### src/rtl/izh_neuron_scheduler.sv
// Time-multiplexes one Izhikevich update core over N_NEURONS v/u states, one sweep per tick.
// Tick to sweep_done is N_NEURONS*(L+2)+1 cycles; stalls on core_done, and ticks arriving mid-sweep are dropped and flagged.
module izh_neuron_scheduler #(
    parameter int                     N_NEURONS = 8,
    parameter int                     IDX_W     = 3,
    parameter int                     DW        = 18,
    parameter int                     TICK_DIV  = 4096,
    parameter logic signed [DW-1:0]   V_RST     = -18'sd42598,
    parameter logic signed [DW-1:0]   U_RST     = 18'sd13107
) (
    input  logic                   CLOCK_50,
    input  logic                   reset,
    input  logic                   enable,
    output logic [IDX_W-1:0]       cur_idx,
    input  logic signed [DW-1:0]   I_in,
    output logic                   core_start,
    output logic signed [DW-1:0]   core_v,
    output logic signed [DW-1:0]   core_u,
    output logic signed [DW-1:0]   core_I,
    input  logic                   core_done,
    input  logic signed [DW-1:0]   core_vnew,
    input  logic signed [DW-1:0]   core_unew,
    input  logic                   core_spike,
    output logic [N_NEURONS-1:0]   spike_vec,
    output logic                   sweep_done,
    output logic                   busy,
    output logic                   overrun
);

    localparam int                 CNT_W     = (TICK_DIV > 1) ? $clog2(TICK_DIV) : 1;
    localparam logic [CNT_W-1:0]   TICK_LAST = CNT_W'(TICK_DIV - 1);
    localparam logic [IDX_W-1:0]   IDX_LAST  = IDX_W'(N_NEURONS - 1);

    typedef enum logic [2:0] {
        S_IDLE,
        S_ISSUE,
        S_WAIT,
        S_WRITE,
        S_DONE
    } state_t;

    state_t                 state;
    state_t                 state_nxt;
    logic [CNT_W-1:0]       tick_cnt;
    logic                   tick;
    logic signed [DW-1:0]   v_mem [N_NEURONS];
    logic signed [DW-1:0]   u_mem [N_NEURONS];
    logic signed [DW-1:0]   vnew_q;
    logic signed [DW-1:0]   unew_q;
    logic                   spike_q;
    logic [N_NEURONS-1:0]   acc;

    assign tick = (tick_cnt == TICK_LAST);

    always_ff @(posedge CLOCK_50 or posedge reset) begin
        if (reset) begin
            tick_cnt <= '0;
        end else begin
            tick_cnt <= tick ? '0 : tick_cnt + 1'b1;
        end
    end

    always_ff @(posedge CLOCK_50 or posedge reset) begin
        if (reset) begin
            state <= S_IDLE;
        end else begin
            state <= state_nxt;
        end
    end

    always_comb begin
        state_nxt  = state;
        core_start = 1'b0;
        sweep_done = 1'b0;
        busy       = 1'b1;
        case (state)
            S_IDLE: begin
                busy = 1'b0;
                if (tick && enable) begin
                    state_nxt = S_ISSUE;
                end
            end
            S_ISSUE: begin
                core_start = 1'b1;
                state_nxt  = S_WAIT;
            end
            S_WAIT: begin
                if (core_done) begin
                    state_nxt = S_WRITE;
                end
            end
            S_WRITE: begin
                state_nxt = (cur_idx == IDX_LAST) ? S_DONE : S_ISSUE;
            end
            S_DONE: begin
                sweep_done = 1'b1;
                state_nxt  = S_IDLE;
            end
            default: begin
                state_nxt = S_IDLE;
            end
        endcase
    end

    // core_done is only honoured in WAIT, so stray or late results never reach the state arrays
    always_ff @(posedge CLOCK_50 or posedge reset) begin
        if (reset) begin
            cur_idx   <= '0;
            core_v    <= '0;
            core_u    <= '0;
            core_I    <= '0;
            vnew_q    <= '0;
            unew_q    <= '0;
            spike_q   <= 1'b0;
            acc       <= '0;
            spike_vec <= '0;
            overrun   <= 1'b0;
            for (int i = 0; i < N_NEURONS; i++) begin
                v_mem[i] <= V_RST;
                u_mem[i] <= U_RST;
            end
        end else begin
            if (tick && busy) begin
                overrun <= 1'b1;
            end
            case (state)
                S_IDLE: begin
                    if (tick && enable) begin
                        cur_idx <= '0;
                        acc     <= '0;
                    end
                end
                S_ISSUE: begin
                    core_v <= v_mem[cur_idx];
                    core_u <= u_mem[cur_idx];
                    core_I <= I_in;
                end
                S_WAIT: begin
                    if (core_done) begin
                        vnew_q  <= core_vnew;
                        unew_q  <= core_unew;
                        spike_q <= core_spike;
                    end
                end
                S_WRITE: begin
                    v_mem[cur_idx] <= vnew_q;
                    u_mem[cur_idx] <= unew_q;
                    acc[cur_idx]   <= spike_q;
                    if (cur_idx != IDX_LAST) begin
                        cur_idx <= cur_idx + 1'b1;
                    end
                end
                S_DONE: begin
                    spike_vec <= acc;
                    cur_idx   <= '0;
                end
                default: begin
                end
            endcase
        end
    end

endmodule

### config.mk
export PLATFORM = asap7
export DESIGN_NAME = izh_neuron_scheduler
export DESIGN_NICKNAME = d
export VERILOG_FILES = /design/src/rtl/izh_neuron_scheduler.sv
export SDC_FILE = /design/constraint.sdc
export NUM_CORES = 1
export LEC_CHECK = 0
export CORE_UTILIZATION = 30
export CORNER = BC
export CTS_CLUSTER_SIZE = 10
export DETAILED_ROUTE_END_ITERATION = 16
export DONT_BUFFER_PORTS = 1
export PLACE_DENSITY = 0.47
export SKIP_LAST_GASP = 1
export SLEW_MARGIN = 0
export SYNTH_ARGS = -nofsm -noshare
export SYNTH_HDL_FRONTEND = slang
export SYNTH_SLANG_ARGS = --single-unit
### constraint.sdc
# times in ps, capacitances in fF
create_clock -name CLOCK_50 -period 2850 [get_ports CLOCK_50]
set_input_delay 855 -clock CLOCK_50 [delete_from_list [all_inputs] [get_ports CLOCK_50]]
set_output_delay 855 -clock CLOCK_50 [all_outputs]
set_load 5 [all_outputs]
Word level (Yosys, flattened, before mapping):

Cells that the tools add are included.

* flip-flop bits (word level): 414
* output and inout port bits: 69
* logic and storage cells: 82
* input bits: 59

* equal/unequal tests: 10
* order comparisons: 4
* mux-type cells: 26
* bitwise operators: 1
* add/subtract/negate cells: 2
* reduce and logical (&&, ||, !) cells: 11

Operators by type and width (number)
* $bwmux W144: 2
* $bmux W18 S3: 2
* $mux W18: 5
* $demux W18 S3: 1
* $pmux W8 S2: 1
* $mux W3: 5
* $add A12 B1 Y12 const B: 1
* $eq A12 B12 Y1 const B: 1
* $mux W12: 1
* $pmux W3 S4: 1
* $pmux W3 S3: 1
* $bwmux W8: 1
* $mux W8: 1
* $eq A3 B2 Y1 const B: 2
* $eq A3 B3 Y1 const B: 2
* $ne A2 B2 Y1 const B: 3
* $reduce_and A2 Y1: 3
* $ge A4 B4 Y1 const B: 1
* $logic_and A1 B1 Y1: 4
* $lt A3 B4 Y1 const B: 1
* $lt A4 B1 Y1 const B: 1
* $mux W1: 4
* $not A3 Y4: 1
* $add A3 B1 Y3 const B: 1
* other kinds (8): 8

Logic depth before layout (Yosys ltp):

Gate-level depths: netlist of the first run.

* word-level depth: 6
* gate-level depth with buffers: 8
* mapped depth without buffers: 6

Least setup slack after synthesis of the first run:

OpenSTA, ideal clock, no wires.

* kind: flip-flop to output port
* start: register state[1]
* end: output port core_start
* arrival: 167.3 ps
* data required time: 1995.0 ps
* stages on the path, launching flop included: 7
* path buffers: 3
* setup slack: 1827.7 ps
* cells stage by stage: DFFASRHQNx1 -> BUFx4f -> INVx1 -> OR3x1 -> BUFx2 -> INVx1 -> BUFx3

* cells in the longest elaborated chain, start to end: 2

Ends and longest elaborated chain
* start: declaration: line 42 `state_t state;`
* start signal: assignment: line 67 `state <= state_nxt;`
* $eq A3 B1 Y1: line 76 `case (state)`
* $mux W1: line 76
* end: declaration: line 16 `output logic core_start,`

No other way between the ends.

==> flow_results.xml, run 1 <==
<?xml version="1.0" encoding="UTF-8"?>
<metrics>
  <group name="run_status">
    <metric name="run_status" unit="">finished with violations</metric>
    <metric name="violations" unit="">slew limit</metric>
  </group>
  <group name="logic_synthesis">
    <metric name="post_synth_instance_area" unit="um2">304.7</metric>
    <metric name="synthMostInstantiatedCell" unit="">DFFASRHQNx1_ASAP7_75t_R</metric>
    <metric name="post_synth_num_cell_types" unit="">35</metric>
    <metric name="synth_top_area_share" unit="%">51.50</metric>
    <metric name="synth_cells" unit="">1971</metric>
    <metric name="postSynth.asyncResetShare" unit="%">100.0</metric>
    <metric name="synth-seq-cells" unit="">414</metric>
    <metric name="synth.cells.most_frequent" unit="">DFFASRHQNx1_ASAP7_75t_R (414), NAND2x1_ASAP7_75t_R (373), OA21x2_ASAP7_75t_R (273), AOI21x1_ASAP7_75t_R (222), BUFx2_ASAP7_75t_R (154)</metric>
    <metric name="synthFlopType" unit="">DFFASRHQNx1_ASAP7_75t_R</metric>
    <metric name="synth_largest_area_cell" unit="">DFFASRHQNx1_ASAP7_75t_R</metric>
    <metric name="yosysWarningCount" unit="">1</metric>
    <metric name="synth_sequential_area_ratio" unit="%">51.50</metric>
    <metric name="netlist_top_cells_area" unit="">DFFASRHQNx1_ASAP7_75t_R (52%), NAND2x1_ASAP7_75t_R (11%), OA21x2_ASAP7_75t_R (9.1%)</metric>
    <metric name="syn-mean-instance-area" unit="um2">0.1546</metric>
  </group>
  <group name="min_path">
    <metric name="hold_path_startpoint" unit="">overrun</metric>
    <metric name="min_path_type" unit="">reg -&gt; reg</metric>
  </group>
  <group name="pwr">
    <metric name="comb_power_share" unit="%">3.2</metric>
    <metric name="power_density" unit="mW/mm2">1136</metric>
    <metric name="static-leakage-power" unit="nW">165.7</metric>
    <metric name="switching_share" unit="%">27.96</metric>
    <metric name="power.share.clock" unit="%">62.2</metric>
    <metric name="seqPwrFrac" unit="%">34.6</metric>
    <metric name="p_int" unit="uW">273.8</metric>
    <metric name="net-switching-power" unit="uW">106.3</metric>
    <metric name="power.ir.vdd_worst" unit="mV">0.6361</metric>
  </group>
  <group name="setup_path">
    <metric name="most_frequent_cell_on_the_critical_path" unit="">BUFx6f_ASAP7_75t_R</metric>
    <metric name="crit_path_max_incr_delay" unit="ps">61</metric>
    <metric name="reg2reg_slack" unit="ps">2418</metric>
    <metric name="arrival" unit="ps">1253</metric>
    <metric name="endpoint_kind" unit="">async pin</metric>
    <metric name="worstPathRequired" unit="ps">2906</metric>
    <metric name="crit_family" unit="">buffers and inverters</metric>
    <metric name="start_kind" unit="">input port</metric>
    <metric name="slowest_cell_on_the_critical_path" unit="">BUFx6f_ASAP7_75t_R</metric>
    <metric name="critical_path.max_fanout" unit="">103</metric>
    <metric name="cp_num_buf_inv" unit="">4</metric>
    <metric name="critPathLaunch" unit="">reset</metric>
    <metric name="crit_path_cell_trace" unit="">INVx3 -&gt; BUFx6f -&gt; BUFx6f -&gt; BUFx6f</metric>
    <metric name="regToRegStartpoint" unit="">cur_idx[0]</metric>
    <metric name="timing_worst_setup_path_type" unit="">in -&gt; async</metric>
  </group>
  <group name="clocking">
    <metric name="tritoncts" unit="">built</metric>
    <metric name="cts-root-buf" unit="">BUFx8_ASAP7_75t_R</metric>
    <metric name="cts.path.max_buffers" unit="">3</metric>
    <metric name="cts_resized" unit="">0</metric>
    <metric name="cts.sinks" unit="">414</metric>
    <metric name="clk_pin_slew_worst_paths" unit="ps">9</metric>
    <metric name="htreeDepth" unit="">2</metric>
    <metric name="cts_buffers" unit="">47</metric>
    <metric name="clkLatencyLatePin" unit="ps">77</metric>
    <metric name="hold_buffers" unit="">0</metric>
    <metric name="post-cts-setup-buffer-count" unit="">0</metric>
  </group>
  <group name="routing">
    <metric name="num_vias" unit="">19600</metric>
    <metric name="post-route-drc-count" unit="">0</metric>
    <metric name="vias_per_cell" unit="">7.630</metric>
    <metric name="drt-wirelength-per-cell" unit="um">2.977</metric>
    <metric name="drt.antenna.violating_nets" unit="">0</metric>
    <metric name="detailedRoute.firstPassIterationCount" unit="">4</metric>
    <metric name="detail_route.iter0.violations" unit="">323</metric>
    <metric name="routed_wl" unit="mm">7.645</metric>
  </group>
  <group name="die">
    <metric name="rows" unit="">117</metric>
    <metric name="die_area" unit="mm2">0.001147</metric>
    <metric name="starting_density" unit="%">30.33</metric>
    <metric name="boundaryPins" unit="">128</metric>
    <metric name="placeableCoreArea" unit="mm2">0.001005</metric>
    <metric name="die_height" unit="um">33.87</metric>
    <metric name="chipWidth" unit="um">33.87</metric>
  </group>
  <group name="timing">
    <metric name="layout_worst_path_cycle_share" unit="%">42.02</metric>
    <metric name="setup-violations-final" unit="">0</metric>
    <metric name="min_period" unit="ps">1198</metric>
    <metric name="fmax" unit="GHz">0.8351</metric>
    <metric name="slew_headroom" unit="%">-11.95</metric>
    <metric name="finalClockSkew" unit="ps">9.237</metric>
    <metric name="grt_setup_unrepaired" unit="">false</metric>
    <metric name="slew_violations" unit="">73</metric>
    <metric name="tightestPinTransition" unit="ps">358.2</metric>
    <metric name="setup-tns-final" unit="ps">0</metric>
    <metric name="report.final.hold_viol_count" unit="">0</metric>
  </group>
  <group name="global_routing">
    <metric name="grtUsagem4" unit="%">2.150</metric>
    <metric name="wire_length_of_the_first_global_routing_pass" unit="mm">11.21</metric>
    <metric name="grt.m2_usage" unit="%">19.14</metric>
    <metric name="maximum_number_of_pins_on_one_net_before_global_route_repair" unit="">105</metric>
    <metric name="global_route.usage.total" unit="%">7.890</metric>
    <metric name="first_global_vias" unit="">17800</metric>
    <metric name="groute.layer.m3.usage" unit="%">15.94</metric>
    <metric name="grt_most_used_layer" unit="">M2</metric>
    <metric name="grt_overflow" unit="">0</metric>
  </group>
  <group name="layout">
    <metric name="area.growth.synth_to_final" unit="%">9.837</metric>
    <metric name="finalNetCount" unit="">2332</metric>
    <metric name="post_route_cells_drive_above_1_share" unit="%">22.99</metric>
    <metric name="antenna-diode-count" unit="">0</metric>
    <metric name="postLayoutCellArea" unit="um2">334.7</metric>
  </group>
  <group name="place">
    <metric name="gp_congestion" unit="">0.5273</metric>
    <metric name="dpl.hpwl" unit="mm">4.137</metric>
    <metric name="place_area" unit="um2">319.8</metric>
    <metric name="port_buffers" unit="">0</metric>
  </group>
  <group name="run">
    <metric name="max_cap_violations" unit="">0</metric>
  </group>
</metrics>
path summary, 6_finish.rpt:
path	endpoint	depth (start not counted)
max	v_mem[7]	4
min	overrun	1
max reg2reg	v_mem[59]	5
min reg2reg	overrun	1
max in group CLOCK_50	core_start	3
min in group asynchronous	core_I[17]	1
layout by cell type, fill, tap and decap left out, types with 3 or more instances in the layout:
cell type and count:
BUFx3_ASAP7_75t_R 14, OR2x2_ASAP7_75t_R 24, DFFASRHQNx1_ASAP7_75t_R 414, XOR2x2_ASAP7_75t_R 8, OR4x1_ASAP7_75t_R 3, NOR2x1_ASAP7_75t_R 8
BUFx8_ASAP7_75t_R 5, BUFx6f_ASAP7_75t_R 7, OA31x2_ASAP7_75t_R 38, AOI21x1_ASAP7_75t_R 222, TIEHIx1_ASAP7_75t_R 414, AND2x2_ASAP7_75t_R 83
AND3x1_ASAP7_75t_R 74, OAI22x1_ASAP7_75t_R 6, BUFx16f_ASAP7_75t_R 42, AND5x1_ASAP7_75t_R 3, NAND2x2_ASAP7_75t_R 3, INVx8_ASAP7_75t_R 3
AO32x1_ASAP7_75t_R 68, AO33x2_ASAP7_75t_R 4, INVx1_ASAP7_75t_R 144, XNOR2x2_ASAP7_75t_R 3, OAI21x1_ASAP7_75t_R 6, OR3x1_ASAP7_75t_R 11
OA21x2_ASAP7_75t_R 273, NAND2x1_ASAP7_75t_R 373
sequential cells by signal, summed over array words and instances (netlist names):
name	flops
acc	8
core_v	18
cur_idx	3
unew_q	18
spike_q	1
spike_vec	8
core_u	18
core_I	18
u_mem	144
state	3
overrun	1
vnew_q	18
tick_cnt	12
v_mem	144
per-layer routing:
| metal | wire (um) | share of wire [%] |
|---|---|---|
| M7 | 0 | 0 |
| M6 | 0 | 0 |
| M5 | 161 | 2.1 |
| M4 | 635 | 8.3 |
| M3 | 3709 | 49 |
| M2 | 3138 | 41 |
metrics by stage:
stage	setup slack (ps)	std cells	utilization, %	total power, mW	hold slack (ps)
6_report	1652	2568	33.31	0.3803	37.92
5_1_grt	1688	2568	33.31	0.3926	39.57
4_1_cts	1710	2568	33.31	0.3834	38.04
3_5_place_dp	1700	2517	31.83	0.1459	37.47
3_3_place_gp	1705	2517	31.83	0.1459	37.18
2_1_floorplan	764.4	2384	-	0.1461	35.91
worst register-to-register path: stages, from the launching register on:
cell	delay (ps)
DFFASRHQNx1_ASAP7_75t_R	96
INVx3_ASAP7_75t_R	47
BUFx3_ASAP7_75t_R	62
OR3x1_ASAP7_75t_R	102
BUFx3_ASAP7_75t_R	72
AOI21x1_ASAP7_75t_R	32
cell families after synthesis:
| logic type | after synthesis | share of synthesized area (%) |
|---|---|---|
| other cells | 1 | 0.01435 |
| xor+xnor | 11 | 0.5789 |
| compound gates | 622 | 23.86 |
| simple gates | 595 | 17.30 |
| flops | 414 | 51.50 |
| buf+inv | 328 | 6.746 |
power groups by stage:
| stage | logic [mW] | clock network [mW] | registers, mW |
|---|---|---|---|
| finish | 0.0121 | 0.237 | 0.132 |
| floorplan | 0.0145 | 0 | 0.132 |
| CTS | 0.0120 | 0.240 | 0.132 |
| global placement | 0.0119 | 0 | 0.134 |
| detailed placement | 0.0120 | 0 | 0.134 |
| global route | 0.0132 | 0.248 | 0.132 |
final cells by class:
class,instances,area [um2]
Tap cell,293,8.544
Timing Repair Buffer,21,2.245
Tie cell,414,18.11
Inverter,147,6.532
Sequential cell,414,156.9
Multi-Input combinational cell,1228,127.4
Fill cell,4596,670.1
Clock buffer,47,14.35
Clock inverter,4,0.5395
No activity file was read; power rests on OpenSTA's default activity.
==> inputs of run 2 (changes only) <==
--- a/config.mk
+++ b/config.mk
@@ -10,7 +10,7 @@
 export CTS_CLUSTER_SIZE = 10
 export DETAILED_ROUTE_END_ITERATION = 16
 export DONT_BUFFER_PORTS = 1
-export PLACE_DENSITY = 0.47
+export PLACE_DENSITY = 0.49
 export SKIP_LAST_GASP = 1
 export SLEW_MARGIN = 0
 export SYNTH_ARGS = -nofsm -noshare
==> constraint.sdc (replaced) <==
# times in ps, capacitances in fF
create_clock -name CLOCK_50 -period 990 [get_ports CLOCK_50]
set_input_delay 297 -clock CLOCK_50 [delete_from_list [all_inputs] [get_ports CLOCK_50]]
set_output_delay 297 -clock CLOCK_50 [all_outputs]
set_load 5 [all_outputs]
==> flow_results.xml, run 2 (synthesized netlist as in run 1, its figures left out) <==
<?xml version="1.0" encoding="UTF-8"?>
<metrics>
  <group name="die">
    <metric name="rows" unit="">117</metric>
    <metric name="die_height" unit="um">33.87</metric>
    <metric name="starting_density" unit="%">30.33</metric>
    <metric name="die_area" unit="mm2">0.001147</metric>
    <metric name="placeableCoreArea" unit="mm2">0.001005</metric>
    <metric name="chipWidth" unit="um">33.87</metric>
    <metric name="boundaryPins" unit="">128</metric>
  </group>
  <group name="setup_path">
    <metric name="regToRegStartpoint" unit="">cur_idx[0]</metric>
    <metric name="arrival" unit="ps">302</metric>
    <metric name="timing_worst_setup_path_type" unit="">reg -&gt; out</metric>
    <metric name="start_kind" unit="">flip-flop</metric>
    <metric name="critPathLaunch" unit="">state[2]</metric>
    <metric name="critical_path.max_fanout" unit="">19</metric>
    <metric name="worstPathRequired" unit="ps">693</metric>
    <metric name="endpoint_kind" unit="">primary output</metric>
  </group>
  <group name="timing">
    <metric name="grt_setup_unrepaired" unit="">false</metric>
    <metric name="layout_worst_path_cycle_share" unit="%">60.51</metric>
    <metric name="finalClockSkew" unit="ps">8.968</metric>
    <metric name="slew_headroom" unit="%">8.025</metric>
    <metric name="worst_slack" unit="ps">391.0</metric>
    <metric name="report.final.hold_viol_count" unit="">0</metric>
    <metric name="slew_violations" unit="">0</metric>
    <metric name="min_period" unit="ps">599.0</metric>
    <metric name="setup-violations-final" unit="">0</metric>
    <metric name="setup-tns-final" unit="ps">0</metric>
    <metric name="final.hold.worst_slack" unit="ps">38.13</metric>
    <metric name="tightestPinTransition" unit="ps">294.3</metric>
    <metric name="fmax" unit="GHz">1.669</metric>
  </group>
  <group name="clocking">
    <metric name="tritoncts" unit="">built</metric>
    <metric name="post-cts-setup-buffer-count" unit="">0</metric>
    <metric name="clk_pin_slew_worst_paths" unit="ps">9</metric>
    <metric name="cts_buffers" unit="">47</metric>
    <metric name="cts.path.max_buffers" unit="">3</metric>
    <metric name="hold_buffers" unit="">0</metric>
    <metric name="htreeDepth" unit="">2</metric>
    <metric name="cts_resized" unit="">0</metric>
    <metric name="clkLatencyLatePin" unit="ps">78</metric>
    <metric name="cts-root-buf" unit="">BUFx8_ASAP7_75t_R</metric>
    <metric name="cts.sinks" unit="">414</metric>
  </group>
  <group name="place">
    <metric name="place_area" unit="um2">319.7</metric>
    <metric name="placed_cells_incl_taps" unit="">2516</metric>
    <metric name="port_buffers" unit="">0</metric>
    <metric name="dp_worst_setup_slack" unit="ps">468.7</metric>
    <metric name="dpl.hpwl" unit="mm">4.109</metric>
    <metric name="gp_congestion" unit="">0.5359</metric>
  </group>
  <group name="layout">
    <metric name="finalNonFillerCells" unit="">2567</metric>
    <metric name="area.growth.synth_to_final" unit="%">9.919</metric>
    <metric name="post_route_cells_drive_above_1_share" unit="%">22.96</metric>
    <metric name="finalNetCount" unit="">2331</metric>
    <metric name="most-common-layout-cells" unit="">DFFASRHQNx1_ASAP7_75t_R (414), TIEHIx1_ASAP7_75t_R (414), NAND2x1_ASAP7_75t_R (373)</metric>
    <metric name="antenna-diode-count" unit="">0</metric>
    <metric name="postLayoutCellArea" unit="um2">334.9</metric>
    <metric name="finished_core_util" unit="%">33.34</metric>
    <metric name="top_regs" unit="">u_mem: 144 flops, v_mem: 144 flops</metric>
  </group>
  <group name="min_path">
    <metric name="hold_path_startpoint" unit="">overrun</metric>
    <metric name="min_path_type" unit="">reg -&gt; reg</metric>
  </group>
  <group name="global_routing">
    <metric name="global_route.usage.total" unit="%">7.844</metric>
    <metric name="grt_overflow" unit="">0</metric>
    <metric name="maximum_number_of_pins_on_one_net_before_global_route_repair" unit="">111</metric>
    <metric name="first_global_vias" unit="">17590</metric>
    <metric name="wire_length_of_the_first_global_routing_pass" unit="mm">11.10</metric>
  </group>
  <group name="run">
    <metric name="max_cap_violations" unit="">0</metric>
  </group>
  <group name="routing">
    <metric name="detailedRoute.firstPassIterationCount" unit="">4</metric>
    <metric name="drt-wirelength-per-cell" unit="um">2.963</metric>
    <metric name="num_vias" unit="">19660</metric>
    <metric name="wl_m4" unit="um">717</metric>
    <metric name="post-route-drc-count" unit="">0</metric>
    <metric name="vias_per_cell" unit="">7.660</metric>
    <metric name="m3_length" unit="mm">3.657</metric>
    <metric name="routedLengthm2" unit="mm">3.059</metric>
    <metric name="drt.antenna.violating_nets" unit="">0</metric>
    <metric name="routed_wl" unit="mm">7.605</metric>
    <metric name="dr.max_layer_used" unit="">M5</metric>
    <metric name="detail_route.iter0.violations" unit="">417</metric>
  </group>
  <group name="pwr">
    <metric name="totalPowerFinal" unit="mW">1.104</metric>
    <metric name="power_density" unit="mW/mm2">3297</metric>
    <metric name="power.ir.vdd_worst" unit="mV">1.561</metric>
    <metric name="static-leakage-power" unit="nW">165.6</metric>
  </group>
  <group name="run_status">
    <metric name="run_status" unit="">complete, no violations</metric>
  </group>
</metrics>
==> run 2: worst max-delay path, stage by stage (launching register included) <==
cell and delay [ps]:
DFFASRHQNx1_ASAP7_75t_R 71, INVx1_ASAP7_75t_R 24, OR3x4_ASAP7_75t_R 54, INVx1_ASAP7_75t_R 64
==> run 2: path summary, 6_finish.rpt <==
path                            depth (start not counted)    endpoint  slack [ps]
worst max-delay path                                    3  core_start         391
worst min-delay path                                    1     overrun          38
worst max register to register                          7   u_mem[84]         511
worst min register to register                          1     overrun          38
max in group asynchronous                               2   v_mem[48]         544
min in group asynchronous                               1  core_I[16]         222
==> run 2: power by group <==
part,switching (mW),internal [mW]
Clock,0.267,0.424
Sequential,0.0114,0.367
Combinational,0.0292,0.00513
==> run 2: final cells by class <==
class | instances | area (um2)
Tap cell | 293 | 8.544
Tie cell | 414 | 18.11
Timing Repair Buffer | 20 | 2.041
Clock buffer | 48 | 14.67
Fill cell | 4536 | 669.8
Inverter | 147 | 6.576
Clock inverter | 3 | 0.6269
Sequential cell | 414 | 156.9
Multi-Input combinational cell | 1228 | 127.4
==> run 2: metal layers <==
metal	GRT usage, %	vias up
M7	0	-
M6	0	0
M5	1.358	0
M4	2.356	143
M3	15.74	1076
M2	18.94	11740
M1	-	6710
==> inputs of run 3 (changes only) <==
--- a/config.mk
+++ b/config.mk
@@ -10,7 +10,7 @@
 export CTS_CLUSTER_SIZE = 10
 export DETAILED_ROUTE_END_ITERATION = 16
 export DONT_BUFFER_PORTS = 1
-export PLACE_DENSITY = 0.49
+export PLACE_DENSITY = 0.47
 export SKIP_LAST_GASP = 1
 export SLEW_MARGIN = 0
 export SYNTH_ARGS = -nofsm -noshare
==> constraint.sdc (replaced) <==
# times in ps, capacitances in fF
create_clock -name CLOCK_50 -period 570 [get_ports CLOCK_50]
set_input_delay 171 -clock CLOCK_50 [delete_from_list [all_inputs] [get_ports CLOCK_50]]
set_output_delay 171 -clock CLOCK_50 [all_outputs]
set_load 5 [all_outputs]
==> flow_results.xml, run 3 (synthesized netlist as in run 1, its figures left out) <==
<?xml version="1.0" encoding="UTF-8"?>
<metrics>
  <group name="min_path">
    <metric name="min_path_type" unit="">reg -&gt; reg</metric>
    <metric name="hold_path_startpoint" unit="">v_mem[135]</metric>
    <metric name="min_delay_path_depth" unit="">1</metric>
    <metric name="worst_hold_path.endpoint" unit="">v_mem[135]</metric>
  </group>
  <group name="clocking">
    <metric name="tritoncts" unit="">built</metric>
    <metric name="hold_buffers" unit="">0</metric>
    <metric name="cts-root-buf" unit="">BUFx8_ASAP7_75t_R</metric>
    <metric name="cts.sinks" unit="">414</metric>
    <metric name="cts_resized" unit="">0</metric>
    <metric name="clk_pin_slew_worst_paths" unit="ps">9</metric>
    <metric name="cts_buffers" unit="">47</metric>
    <metric name="post-cts-setup-buffer-count" unit="">0</metric>
    <metric name="htreeDepth" unit="">2</metric>
    <metric name="cts.path.max_buffers" unit="">3</metric>
    <metric name="clkLatencyLatePin" unit="ps">74</metric>
  </group>
  <group name="pwr">
    <metric name="comb_power_share" unit="%">3.2</metric>
    <metric name="p_int" unit="mW">1.392</metric>
    <metric name="switching_share" unit="%">27.24</metric>
    <metric name="power.ir.vdd_worst" unit="mV">2.382</metric>
    <metric name="static-leakage-power" unit="nW">166.7</metric>
    <metric name="net-switching-power" unit="uW">521.1</metric>
    <metric name="power_density" unit="mW/mm2">5704</metric>
    <metric name="power.share.clock" unit="%">62.4</metric>
    <metric name="seqPwrFrac" unit="%">34.4</metric>
  </group>
  <group name="layout">
    <metric name="finalNetCount" unit="">2334</metric>
    <metric name="multi_input_comb_area" unit="um2">127.4</metric>
    <metric name="antenna-diode-count" unit="">0</metric>
    <metric name="area.growth.synth_to_final" unit="%">10.08</metric>
    <metric name="finished_core_util" unit="%">33.38</metric>
    <metric name="post_route_cells_drive_above_1_share" unit="%">23.02</metric>
    <metric name="top_regs" unit="">u_mem: 144 flops, v_mem: 144 flops</metric>
    <metric name="fillers" unit="">4656</metric>
    <metric name="layout.area.seq" unit="um2">156.9</metric>
    <metric name="most-common-layout-cells" unit="">DFFASRHQNx1_ASAP7_75t_R (414), TIEHIx1_ASAP7_75t_R (414), NAND2x1_ASAP7_75t_R (373)</metric>
  </group>
  <group name="setup_path">
    <metric name="crit_family" unit="">buffers and inverters</metric>
    <metric name="crit_path_cell_trace" unit="">INVx1 -&gt; OR3x4 -&gt; INVx1</metric>
    <metric name="endpoint_kind" unit="">primary output</metric>
    <metric name="regToRegStartpoint" unit="">cur_idx[0]</metric>
    <metric name="crit_path_max_incr_delay" unit="ps">82</metric>
    <metric name="worstPathRequired" unit="ps">399</metric>
    <metric name="most_frequent_cell_on_the_critical_path" unit="">INVx1_ASAP7_75t_R</metric>
    <metric name="r2r.worst_path.cells" unit="">6</metric>
    <metric name="slowest_cell_on_the_critical_path" unit="">INVx1_ASAP7_75t_R</metric>
    <metric name="arrival" unit="ps">333</metric>
    <metric name="timing_worst_setup_path_type" unit="">reg -&gt; out</metric>
    <metric name="r2r_end" unit="">v_mem[75]</metric>
    <metric name="critical_path.max_fanout" unit="">24</metric>
    <metric name="reg2reg_slack" unit="ps">203</metric>
    <metric name="start_kind" unit="">flip-flop</metric>
    <metric name="critPathLaunch" unit="">state[2]</metric>
    <metric name="cp_num_buf_inv" unit="">2</metric>
    <metric name="critical_path_depth" unit="">3</metric>
  </group>
  <group name="routing">
    <metric name="dr.max_layer_used" unit="">M5</metric>
    <metric name="detailedRoute.firstPassIterationCount" unit="">4</metric>
    <metric name="vias_per_cell" unit="">7.604</metric>
    <metric name="num_vias" unit="">19530</metric>
    <metric name="drt-wirelength-per-cell" unit="um">2.900</metric>
    <metric name="routed_wl" unit="mm">7.451</metric>
    <metric name="routedLengthm2" unit="mm">3.117</metric>
    <metric name="m3_length" unit="mm">3.629</metric>
    <metric name="drt.antenna.violating_nets" unit="">0</metric>
    <metric name="detail_route.iter0.violations" unit="">384</metric>
    <metric name="post-route-drc-count" unit="">0</metric>
    <metric name="wl_m4" unit="um">535</metric>
  </group>
  <group name="timing">
    <metric name="finalClockSkew" unit="ps">7.431</metric>
    <metric name="layout_worst_path_cycle_share" unit="%">88.37</metric>
    <metric name="setup-violations-final" unit="">0</metric>
    <metric name="setup-tns-final" unit="ps">0</metric>
    <metric name="min_period" unit="ps">503.7</metric>
    <metric name="slew_headroom" unit="%">17.80</metric>
    <metric name="fmax" unit="GHz">1.985</metric>
    <metric name="report.final.hold_viol_count" unit="">0</metric>
    <metric name="slew_violations" unit="">0</metric>
    <metric name="grt_setup_unrepaired" unit="">false</metric>
    <metric name="final.hold.worst_slack" unit="ps">39.59</metric>
    <metric name="tightestPinTransition" unit="ps">263.0</metric>
  </group>
  <group name="global_routing">
    <metric name="first_global_vias" unit="">17900</metric>
    <metric name="grt_overflow" unit="">0</metric>
    <metric name="global_route.usage.total" unit="%">7.721</metric>
    <metric name="maximum_number_of_pins_on_one_net_before_global_route_repair" unit="">90</metric>
    <metric name="wire_length_of_the_first_global_routing_pass" unit="mm">11.06</metric>
  </group>
  <group name="die">
    <metric name="die_area" unit="mm2">0.001147</metric>
    <metric name="boundaryPins" unit="">128</metric>
    <metric name="placeableCoreArea" unit="mm2">0.001005</metric>
    <metric name="rows" unit="">117</metric>
    <metric name="die_height" unit="um">33.87</metric>
    <metric name="starting_density" unit="%">30.33</metric>
    <metric name="chipWidth" unit="um">33.87</metric>
  </group>
  <group name="run">
    <metric name="max_cap_violations" unit="">0</metric>
  </group>
  <group name="place">
    <metric name="dpl.hpwl" unit="mm">4.091</metric>
    <metric name="port_buffers" unit="">0</metric>
    <metric name="gp_congestion" unit="">0.5386</metric>
  </group>
  <group name="run_status">
    <metric name="run_status" unit="">complete, no violations</metric>
  </group>
</metrics>
-- run 3: cell types whose count changed in the layout (fill, tap and decap cells not counted) --
cell,delta
INVx8_ASAP7_75t_R,-1
BUFx16f_ASAP7_75t_R,+1
INVx11_ASAP7_75t_R,+1
BUFx3_ASAP7_75t_R,-3
BUFx6f_ASAP7_75t_R,+6
CKINVDCx12_ASAP7_75t_R,-1
INVx6_ASAP7_75t_R,-1
-- run 3: power by group through the flow --
stage / combinational, mW / clock (mW) / sequential, mW
floorplan: 0.0723 / 0 / 0.652
global placement: 0.0608 / 0 / 0.670
detailed placement: 0.0611 / 0 / 0.670
CTS: 0.0611 / 1.22 / 0.658
global route: 0.0673 / 1.25 / 0.658
finish: 0.0618 / 1.19 / 0.658
-- run 3: layer usage --
layer  track usage [%]  vias to the layer above
M7                   0                        -
M6                   0                        0
M5               1.344                        0
M4               1.853                      128
M3               15.54                      930
M2               19.01                    11760
M1                   -                     6715
-- run 3: worst max-delay path by stage --
| stage | end | slack, ps |
|---|---|---|
| 2_1_floorplan | u_mem[0] | 82 |
| 3_3_place_gp | core_start | 158 |
| 3_5_place_dp | core_start | 156 |
| 4_1_cts | core_start | 73 |
| 5_1_grt | core_start | 51 |
| 6_report | core_start | 66 |
-- run 3: area by class of cell --
| type | instances | area share, % |
|---|---|---|
| Timing Repair Buffer | 23 | 0.7911 |
| Clock buffer | 49 | 4.468 |
| Clock inverter | 1 | 0.03043 |
| Inverter | 147 | 1.982 |
| Multi-Input combinational cell | 1228 | 37.99 |
| Tie cell | 414 | 5.399 |
| Sequential cell | 414 | 46.79 |
| Tap cell | 293 | 2.547 |
-- run 3: through the flow --
| stage | instance area, um2 | setup WS, ps | instances | power (mW) |
|---|---|---|---|---|
| 5_1_grt | 335.4 | 51.38 | 2569 | 1.978 |
| 3_5_place_dp | 320.3 | 155.7 | 2519 | 0.7309 |
| 3_3_place_gp | 320.3 | 158.5 | 2519 | 0.7306 |
| 4_1_cts | 335.4 | 72.50 | 2569 | 1.936 |
| 6_report | 335.4 | 66.27 | 2569 | 1.913 |
| 2_1_floorplan | 322.8 | 81.92 | 2384 | 0.7244 |
